--- config.mk ---
export PLATFORM = ihp-sg13g2
export DESIGN_NAME = pipa_cnt_sched
export DESIGN_NICKNAME = d
export VERILOG_FILES = /design/src/rtl/pipa_cnt_sched.sv
export SDC_FILE = /design/constraint.sdc
export NUM_CORES = 1
export LEC_CHECK = 0
export ABC_AREA = 1
export BUFFER_PORTS_ARGS = -buffer_cell sg13g2_buf_2
export CORE_AREA = 25 25 88 91
export DETAILED_ROUTE_END_ITERATION = 10
export DIE_AREA = 0 0 113 116
export GPL_TIMING_DRIVEN = 0
export PLACE_DENSITY = 0.77
export REMOVE_ABC_BUFFERS = 1
export SYNTH_ARGS = -nofsm -noshare
export SYNTH_HDL_FRONTEND = slang
export SYNTH_SLANG_ARGS = --single-unit
--- constraint.sdc ---
create_clock -name CLOCK -period 1.8 [get_ports CLOCK]
set_input_delay 0.36 -clock CLOCK [delete_from_list [all_inputs] [get_ports CLOCK]]
set_output_delay 0.36 -clock CLOCK [all_outputs]
set_load 0.005 [all_outputs]
--- src/rtl/pipa_cnt_sched.sv ---
// PIPA counter-increment scheduler: captures accelerometer pulses, cancels opposing
// pairs and issues one 12-pulse PINC/MINC cycle per axis, evaluated once per TP=12.
module pipa_cnt_sched (
  input  logic       CLOCK,
  input  logic       rst,
  input  logic       PIPAXp,
  input  logic       PIPAXm,
  input  logic       PIPAYp,
  input  logic       PIPAYm,
  input  logic       PIPAZp,
  input  logic       PIPAZm,
  input  logic       GOJAM,
  input  logic       CTINH,
  input  logic       FLCLR,
  output logic [3:0] TP,
  output logic       PINC,
  output logic       MINC,
  output logic [1:0] CTADR,
  output logic       CTBUSY,
  output logic       PIPAFL
);

  typedef enum logic {StIdle, StRun} state_e;

  state_e     state_q, state_d;
  logic [3:0] tp_q, tp_d;
  logic [5:0] prev_q;
  logic [5:0] pend_q, pend_d;
  logic       pinc_q, pinc_d;
  logic       minc_q, minc_d;
  logic [1:0] ctadr_q, ctadr_d;
  logic       pipafl_q, pipafl_d;

  logic [5:0] pipa;
  logic [5:0] rise;
  logic [5:0] clr;
  logic [5:0] avail;
  logic [5:0] lost;
  logic       found;
  logic       eval;

  // Bit pairs per axis: [1:0]=X, [3:2]=Y, [5:4]=Z; even bit is the plus line.
  assign pipa = {PIPAZm, PIPAZp, PIPAYm, PIPAYp, PIPAXm, PIPAXp};
  assign rise = pipa & ~prev_q;
  assign eval = (tp_q == 4'd12);
  assign tp_d = eval ? 4'd1 : tp_q + 4'd1;

  always_comb begin
    state_d  = state_q;
    pinc_d   = pinc_q;
    minc_d   = minc_q;
    ctadr_d  = ctadr_q;
    clr      = '0;
    avail    = '0;
    found    = 1'b0;
    lost     = '0;
    pend_d   = pend_q;
    pipafl_d = pipafl_q;

    if (eval) begin
      for (int a = 0; a < 3; a++) begin
        if (pend_q[2*a] && pend_q[2*a+1]) clr[2*a +: 2] = 2'b11;
      end
      avail   = pend_q & ~clr;
      state_d = StIdle;
      pinc_d  = 1'b0;
      minc_d  = 1'b0;
      ctadr_d = 2'd3;
      if (!CTINH && !GOJAM) begin
        for (int a = 0; a < 3; a++) begin
          if (!found && (avail[2*a +: 2] != 2'b00)) begin
            found           = 1'b1;
            clr[2*a +: 2]   = clr[2*a +: 2] | avail[2*a +: 2];
            ctadr_d         = 2'(a);
            pinc_d          = avail[2*a];
            minc_d          = avail[2*a+1];
            state_d         = StRun;
          end
        end
      end
    end

    // An edge arriving while its bit is being consumed re-arms it without loss.
    lost   = rise & pend_q & ~clr;
    pend_d = (pend_q & ~clr) | rise;
    if (lost != 6'b0) begin
      pipafl_d = 1'b1;
    end else if (FLCLR) begin
      pipafl_d = 1'b0;
    end

    if (GOJAM) begin
      pend_d   = '0;
      state_d  = StIdle;
      pinc_d   = 1'b0;
      minc_d   = 1'b0;
      ctadr_d  = 2'd3;
      pipafl_d = FLCLR ? 1'b0 : pipafl_q;
    end
  end

  always_ff @(posedge CLOCK) begin
    if (rst) begin
      state_q  <= StIdle;
      tp_q     <= 4'd1;
      prev_q   <= '0;
      pend_q   <= '0;
      pinc_q   <= 1'b0;
      minc_q   <= 1'b0;
      ctadr_q  <= 2'd3;
      pipafl_q <= 1'b0;
    end else begin
      state_q  <= state_d;
      tp_q     <= tp_d;
      prev_q   <= pipa;
      pend_q   <= pend_d;
      pinc_q   <= pinc_d;
      minc_q   <= minc_d;
      ctadr_q  <= ctadr_d;
      pipafl_q <= pipafl_d;
    end
  end

  assign TP     = tp_q;
  assign PINC   = pinc_q;
  assign MINC   = minc_q;
  assign CTADR  = ctadr_q;
  assign CTBUSY = (state_q == StRun);
  assign PIPAFL = pipafl_q;

endmodule

Yosys cells after proc, flatten, opt, wreduce, memory -nomap -nowiden
Cells that the tools add are included.
{"block": "word_totals", "elab_cells": 73, "out_inout_bits": 10, "input_bits": 11, "mem_bits_rw": 0, "n_memories": 0, "latch_bits": 0, "rom_bits": 0, "ff_bits": 22}
{"block": "op_classes", "div_mod_pow": 0, "n_addsub": 1, "n_reduce_logical": 16, "n_eq_ne": 1, "magnitude_cmp": 0, "shift": 0, "muxes": 35, "bitwise": 12, "n_mul": 0}
{"op": "6-bit bitwise AND", "count": 5}
{"op": "2-bit 2-to-1 mux", "count": 13}
{"op": "1-bit 2-to-1 mux", "count": 20}
{"op": "6-bit inverter", "count": 3}
{"op": "6-bit 2-to-1 mux", "count": 2}
{"op": "1-bit logical AND", "count": 6}
{"op": "2-bit OR", "count": 3}
{"op": "6-bit OR", "count": 1}
{"op": "2-bit nonzero test", "count": 3}
{"op": "6-bit nonzero test", "count": 1}
{"op": "4-bit by 1-bit adder with 4-bit output (second input constant)", "count": 1}
{"op": "4-bit == test (second input constant)", "count": 1}
{"op": "1-bit logical NOT", "count": 4}
{"op": "2-bit OR reduction", "count": 2}

Longest topological paths before layout
Gate-level depths: netlist (run 1).
{"block": "logic_depth", "word_depth": 24, "depth_mapped": 11, "mapped_depth_nobuf": 11}

Worst setup path before layout (run 1)
No wires, ideal clock.
{"block": "synth_path", "path_kind": "in2reg", "startpoint": "in GOJAM", "endpoint": "reg pipafl_q, in the netlist PIPAFL", "arrival_ns": 0.956, "cell_stages": 10, "path_buffers": 0, "setup_slack_ns": 0.726, "cell_sequence": "nor2_2 nand2_2 o21ai_1 nand2_1 nand3_1 nand2_2 nor2b_2 nand2_2 nand2_2 nand2_2"}
{"block": "synth_via", "elab_chain_cells": 9}
{"element": "from (decl)", "line_no": "12", "rtl": "input logic GOJAM,"}
{"element": "1-bit logical NOT", "line_no": "69", "rtl": "if (!CTINH && !GOJAM) begin"}
{"element": "1-bit logical AND", "line_no": "69"}
{"element": "6-bit 2-to-1 mux", "line_no": "69"}
{"element": "6-bit 2-to-1 mux", "line_no": "60", "rtl": "if (eval) begin"}
{"element": "6-bit inverter", "line_no": "84", "rtl": "lost = rise & pend_q & ~clr;"}
{"element": "6-bit bitwise AND", "line_no": "84"}
{"element": "6-bit nonzero test", "line_no": "86", "rtl": "if (lost != 6'b0) begin"}
{"element": "1-bit 2-to-1 mux", "line_no": "86"}
{"element": "1-bit 2-to-1 mux (*)", "line_no": "92", "rtl": "if (GOJAM) begin"}
{"element": "to (signal assigned)", "line_no": "120", "rtl": "pipafl_q <= pipafl_d;"}
{"element": "to (decl)", "line_no": "32", "rtl": "logic pipafl_q, pipafl_d;"}
Every way passes the cells marked *; elsewhere a longest branch is shown, timed or not.
A chain may end at the register's enable or synchronous reset.

Final worst setup path (run 1)
{"block": "layout_path", "startpoint": "reg tp_q[0], in the netlist TP[0]", "endpoint": "reg pipafl_q, in the netlist PIPAFL"}
{"block": "layout_via", "elab_chain_cells": 7}
{"element": "from (decl)", "line_no": "26", "rtl": "logic [3:0] tp_q, tp_d;"}
{"element": "from (signal assigned)", "line_no": "114", "rtl": "tp_q <= tp_d;"}
{"element": "4-bit == test", "line_no": "45", "rtl": "assign eval = (tp_q == 4'd12);"}
{"element": "6-bit 2-to-1 mux", "line_no": "60"}
{"element": "6-bit inverter", "line_no": "84"}
{"element": "6-bit bitwise AND", "line_no": "84"}
{"element": "6-bit nonzero test", "line_no": "86"}
{"element": "1-bit 2-to-1 mux", "line_no": "86"}
{"element": "1-bit 2-to-1 mux", "line_no": "92"}
No other way between the ends.

==> results.json, run 1 <==
{
  "insertion_delay_ps": 200,
  "path_cells": "nor2_2, nand3_1, inv_4, buf_1, nand2_1, nand3_1, nand2_2, nor2b_2, nand2_2, nand2_2, nand2_2",
  "syn_area_mm2": 0.00207,
  "ff2ff_setup_slack_ps": 430,
  "ys_ff_latch": 22,
  "cts_tree": "done",
  "route.metal4.wl_um": 123,
  "io_pins": 21,
  "status": "finished, final reports clean",
  "die_h_um": 116,
  "cap_violations": 0,
  "nFillCells": 228,
  "max_freq_mhz": 728,
  "min_to": "prev_q[5]",
  "hold_ws_ps": 281,
  "p_leak_uw": 0.106,
  "start_util_pct": 51.6,
  "slew_viol_final": 0,
  "whs_path_depth": 2,
  "hp-class": "in -> reg",
  "p_per_area_mw_per_mm2": 374,
  "vias_per_cell": 4.96,
  "grt_max_degree": 9,
  "syn-mean-instance-area_um2": 15.0,
  "fin_crit_ps": 1370,
  "yosysUniqueCellTypes": 20,
  "fp.dieW_um": 113,
  "antenna_found_initial": 0,
  "cts_setup_buffers": 0,
  "wirelength_um": 3600,
  "rsz0062_at_grt": "false",
  "grt_overflow": 0,
  "setup_viol": 0,
  "final_area_mm2": 0.00245,
  "yosysWarnings": 1,
  "drv_fanout": 0,
  "synthCells": 138,
  "final_util_pct": 61.2,
  "yosys.area.top_type": "dfrbpq_1",
  "track_usage_pct": 4.23,
  "yosysSeqAreaShare_pct": 52.1,
  "vdd_ir_drop_max_mv": 3.03,
  "routed-wl-metal3_um": 1340,
  "final_nets": 197,
  "critPathTopFamily": "simple AND/OR/NAND/NOR gates",
  "synth_area_leaders": "dfrbpq_1 (52%), nor2_1 (6.7%), a21oi_1 (5.7%)",
  "grt_pass1_vias": 947,
  "critical_path.most_common_cell": "nand2_2",
  "clockBufferDepth": 2,
  "vias": 923,
  "gp_congestion": 0.493,
  "r2r-start": "TP[0]",
  "synthFlopType": "dfrbpq_1",
  "tap_cells": 0,
  "cp_slowest_cell": "nand3_1",
  "coreArea_mm2": 0.00401,
  "r2r_cells": 11,
  "portBuffers": 20,
  "place.detailed.hpwl_um": 2990,
  "die_area_mm2": 0.0131,
  "wire_per_inst_um": 19.4,
  "place_area_mm2": 0.00240,
  "arrival_ps": 1470,
  "netlist_top_cells_count": "dfrbpq_1 (22), nor2_1 (19), nand2_1 (15), a21oi_1 (13), inv_1 (12)",
  "diodes": 0,
  "cts_hold_buf": 0,
  "ant_nets": 0,
  "cts-root-buf": "buf_2",
  "drive_gt1_share_pct": 24.7,
  "grt_pass1_wl_um": 5830,
  "num_rows": 17,
  "cts.repair.resized": 0,
  "first_iter_violations": 68,
  "synth_top_area_share_pct": 52.1,
  "slowest_delay_ps": 300,
  "skew_ps": 4.19,
  "worstReg2RegEnd": "PIPAFL",
  "drc_errors": 0,
  "cts_buffers": 5,
  "wl_metal2_um": 2130,
  "slew_headroom_pct": 85.8,
  "post-synth-top-count-cell": "dfrbpq_1",
  "cts_sinks": 22,
  "dr.pass1.iters": 4,
  "end_kind": "register",
  "critical_path_class": "reg -> reg",
  "power_uw": 919,
  "cp_max_fo": 8,
  "finalHoldViolations": 0,
  "path_clk_slew_ps": 60,
  "start_kind": "register",
  "finalSetupTns_ps": 0,
  "required_ps": 1900,
  "post-route-period-util_pct": 76.3,
  "worst_pin_slew_ps": 355,
  "synthToLayoutAreaGrowth_pct": 18.5,
  "critPathBufInv": 2,
  "hold_start": "rst",
  "htreeDepth": 2
}
==> cells in the final DEF (no fill, tap or decap) <==
| cell | count |
|---|---|
| xnor2_1 | 1 |
| inv_2 | 2 |
| tiehi | 22 |
| nor2b_1 | 4 |
| dfrbpq_1 | 22 |
| nor2_2 | 10 |
| nor3_1 | 9 |
| buf_2 | 25 |
| buf_1 | 2 |
| a21oi_1 | 13 |
| inv_4 | 1 |
| xor2_1 | 1 |
| o21ai_1 | 8 |
| nand2_1 | 15 |
| nor2_1 | 19 |
| nand2b_1 | 7 |
| nand2_2 | 7 |
| nor2b_2 | 1 |
| inv_1 | 14 |
| nand3_1 | 3 |
==> sequential cells by signal, summed over array words and instances (netlist names) <==
register and flops:
PIPAFL 1, pend_q 6, prev_q 6, CTADR 2
PINC 1, CTBUSY 1, TP 4, MINC 1
==> worst reg2reg max path, stage by stage, from the launching register on <==
cell and delay [ps]:
dfrbpq_1 220, nor2_2 70, nand3_1 300, inv_4 60, buf_1 190, nand2_1 120
nand3_1 70, nand2_2 60, nor2b_2 60, nand2_2 50, nand2_2 30, nand2_2 40
==> worst max path at each step <==
stage	to	start	slack, ps	cells past startpoint
5_1_grt	PIPAFL	TP[0]	280	11
3_5_place_dp	PIPAFL	TP[0]	430	11
2_1_floorplan	PIPAFL	GOJAM	730	10
3_3_place_gp	PIPAFL	GOJAM	550	11
6_report	PIPAFL	TP[0]	430	11
4_1_cts	PIPAFL	TP[0]	410	11
==> area by class of cell <==
type                            instances  area, um2  share of cell area [%]
Clock inverter                          2       10.9                   0.444
Tie cell                               22        160                    6.51
Clock buffer                            5       45.4                    1.85
Inverter                               15       90.7                    3.70
Multi-Input combinational cell         98        873                    35.6
Timing Repair Buffer                   22        196                    7.99
Sequential cell                        22       1080                    43.9
==> through the flow <==
| step | setup WS [ps] | instances |
|---|---|---|
| 2_1_floorplan | 728 | 157 |
| 3_3_place_gp | 548 | 177 |
| 3_5_place_dp | 426 | 179 |
| 4_1_cts | 412 | 186 |
| 5_1_grt | 280 | 186 |
| 6_report | 427 | 186 |
==> metal layers <==
layer   GRT usage (%)  share of wire [%]
Metal5              0               0.31
Metal4              0                3.4
Metal3           5.66                 37
Metal2           11.9                 59
==> power by group <==
| group | switching, uW | internal [uW] | total, uW |
|---|---|---|---|
| combinational | 43.5 | 31.3 | 74.8 |
| sequential | 10.3 | 672 | 682 |
| clock | 103 | 58.8 | 162 |
| total | 157 | 762 | 919 |
==> cell families after synthesis <==
logic type / Yosys count / share of synthesized area (%)
simple gates: 75 / 31.6
flops: 22 / 52.1
compound gates: 21 / 9.20
buf+inv: 17 / 5.43
xor+xnor: 2 / 1.40
other cells: 1 / 0.351
Power figures use the tool's default switching activity.
==> inputs of run 2 (changes only) <==
Settings changed: ABC_AREA 1 to 0.
Clock period 1.8 ns to 1.4 ns, I/O delays scaled along.
==> run 2 against run 1 <==
First-iteration DRC count increased by 66%. Flip-flop and latch count unchanged. Combinational power increased by 46%. Sequential share of layout area increased by 0.26 points. Via count increased by 5.0%. Critical path type unchanged. Critical endpoint unchanged. Largest power group unchanged. Highest routed layer is now Metal4.
==> results.json, run 2 <==
{
  "synth_top_area_share_pct": 52.8,
  "required_ps": 1470,
  "slew_viol_final": 0,
  "cts-root-buf": "buf_2",
  "critical_path_class": "reg -> reg",
  "insertion_delay_ps": 200,
  "start_util_pct": 51.0,
  "wirelength_um": 3580,
  "vdd_ir_drop_max_mv": 4.19,
  "synthToLayoutAreaGrowth_pct": 19.4,
  "p_per_area_mw_per_mm2": 492,
  "p_leak_uw": 0.106,
  "start_kind": "register",
  "setup_viol": 0,
  "cts_sinks": 22,
  "die_area_mm2": 0.0131,
  "route.metal4.wl_um": 158,
  "whs_path_depth": 2,
  "path_clk_slew_ps": 60,
  "multi_input_area_um2": 924,
  "ys_ff_latch": 22,
  "ff_latch_area_mm2": 0.00108,
  "final_nets": 185,
  "synthFlopType": "dfrbpq_1",
  "worst_pin_slew_ps": 197,
  "post-route-period-util_pct": 80.5,
  "cap_violations": 0,
  "min_to": "prev_q[2]",
  "end_kind": "register",
  "arrival_ps": 1200,
  "syn-mean-instance-area_um2": 16.3,
  "synthCells": 125,
  "num_rows": 17,
  "synth_area_leaders": "dfrbpq_1 (53%), nor2b_1 (6.7%), o21ai_1 (5.3%)",
  "die_h_um": 116,
  "finalHoldViolations": 0,
  "antenna_found_initial": 0,
  "drv_fanout": 0,
  "layout_common_cells": "buf_2 (25), dfrbpq_1 (22), tiehi (22), nor2b_1 (15), nor2_1 (14)",
  "slew_headroom_pct": 92.1,
  "hp-class": "in -> reg",
  "grt_max_degree": 9,
  "coreArea_mm2": 0.00401,
  "grt_pass1_wl_um": 5850,
  "fp.dieW_um": 113,
  "r2r-start": "TP[1]",
  "cts.repair.resized": 0,
  "cts_tree": "done",
  "diodes": 0,
  "netlist_top_cells_count": "dfrbpq_1 (22), nor2b_1 (15), nor2_1 (14), o21ai_1 (12), a21oi_1 (11)",
  "place.detailed.hpwl_um": 2940,
  "power_uw": 1200,
  "status": "finished, final reports clean",
  "ant_nets": 0,
  "yosysUniqueCellTypes": 25,
  "r2r_cells": 6,
  "grt_pass1_vias": 946,
  "skew_ps": 6.49,
  "fin_crit_ps": 1130,
  "wl_metal2_um": 1830,
  "wire_per_inst_um": 20.6,
  "grt_overflow": 0,
  "cts_setup_buffers": 0,
  "drc_errors": 0,
  "cts_buffers": 5,
  "rsz0062_at_grt": "false",
  "yosysWarnings": 1,
  "first_iter_violations": 113,
  "clockBufferDepth": 2,
  "final_common_cell": "buf_2",
  "yosys.area.top_type": "dfrbpq_1",
  "routed-wl-metal3_um": 1590,
  "nFillCells": 224,
  "tap_cells": 0,
  "gp_congestion": 0.508,
  "dr.pass1.iters": 4,
  "track_usage_pct": 4.09,
  "syn_area_mm2": 0.00204,
  "ff2ff_setup_slack_ps": 270,
  "vias_per_cell": 5.57,
  "cp_max_fo": 8,
  "cts_hold_buf": 0,
  "vias": 969,
  "yosysSeqAreaShare_pct": 52.8,
  "max_freq_mhz": 887,
  "io_pins": 21,
  "drive_gt1_share_pct": 16.7,
  "worstReg2RegEnd": "PIPAFL",
  "portBuffers": 20,
  "htreeDepth": 2,
  "finalSetupTns_ps": 0,
  "hold_start": "PIPAYp",
  "post-synth-top-count-cell": "dfrbpq_1"
}
==> run 2: changes by cell type in the layout (fill, tap and decap cells not counted), moves of 5 or more <==
cell and change:
nand2_1 -5, nor2_2 -9, inv_1 -10, nand2_2 -7
nor2b_1 +11, nor2_1 -5, nor3_1 -9
==> run 2: worst max path at each step <==
stage / from / end / slack [ps]
after global routing: TP[2] / PIPAFL / 160
after global placement: GOJAM / PIPAFL / 260
after CTS: TP[1] / PIPAFL / 270
after detailed placement: GOJAM / PIPAFL / 250
after floorplan: TP[1] / PIPAFL / 430
final: TP[1] / PIPAFL / 270
==> run 2: power by group <==
group          internal [uW]  total [uW]  switching, uW
clock network           75.6         204            128
logic                   53.1         109           56.0
registers                866         887           21.0
total                    995        1200            205
==> run 2: cell type report <==
class	count	area share (%)
Sequential cell	22	44.2
Multi-Input combinational cell	97	37.9
Timing Repair Buffer	24	8.63
Tie cell	22	6.55
Clock buffer	5	1.86
Clock inverter	2	0.446
Inverter	2	0.446
==> run 2: through the flow <==
step	worst slack (ps)	cells	instance area, um2	hold slack (ps)	util [%]
after global placement	261	163	2350	283	58.7
after global routing	162	174	2440	205	60.8
after floorplan	434	143	2170	281	-
after CTS	266	174	2440	226	60.8
after detailed placement	246	167	2380	293	59.4
final	273	174	2440	234	60.8
==> run 2: cells by family after synthesis <==
kind of cell	count (synthesis)	share of synthesized area [%]
AO/OA/AOI/OAI	31	15.3
buffers and inverters	5	1.69
AND/OR/NAND/NOR	61	26.4
flip-flops	22	52.8
other	1	0.355
XOR/XNOR	5	3.55
==> run 2: critical path: stages (launching register included) <==
cell	delay [ps]
dfrbpq_1	240
nand2b_2	150
nand2b_1	130
buf_1	160
a21o_1	130
a22oi_1	100
a221oi_1	90
==> run 2: routing by layer <==
| layer | global-route usage, % | part of all wire [%] | vias up |
|---|---|---|---|
| Metal2 | 10.5 | 51 | 413 |
| Metal4 | 0 | 4.4 | 0 |
| Metal1 | - | - | 522 |
| Metal5 | 0 | 0 | - |
| Metal3 | 6.27 | 44 | 34 |
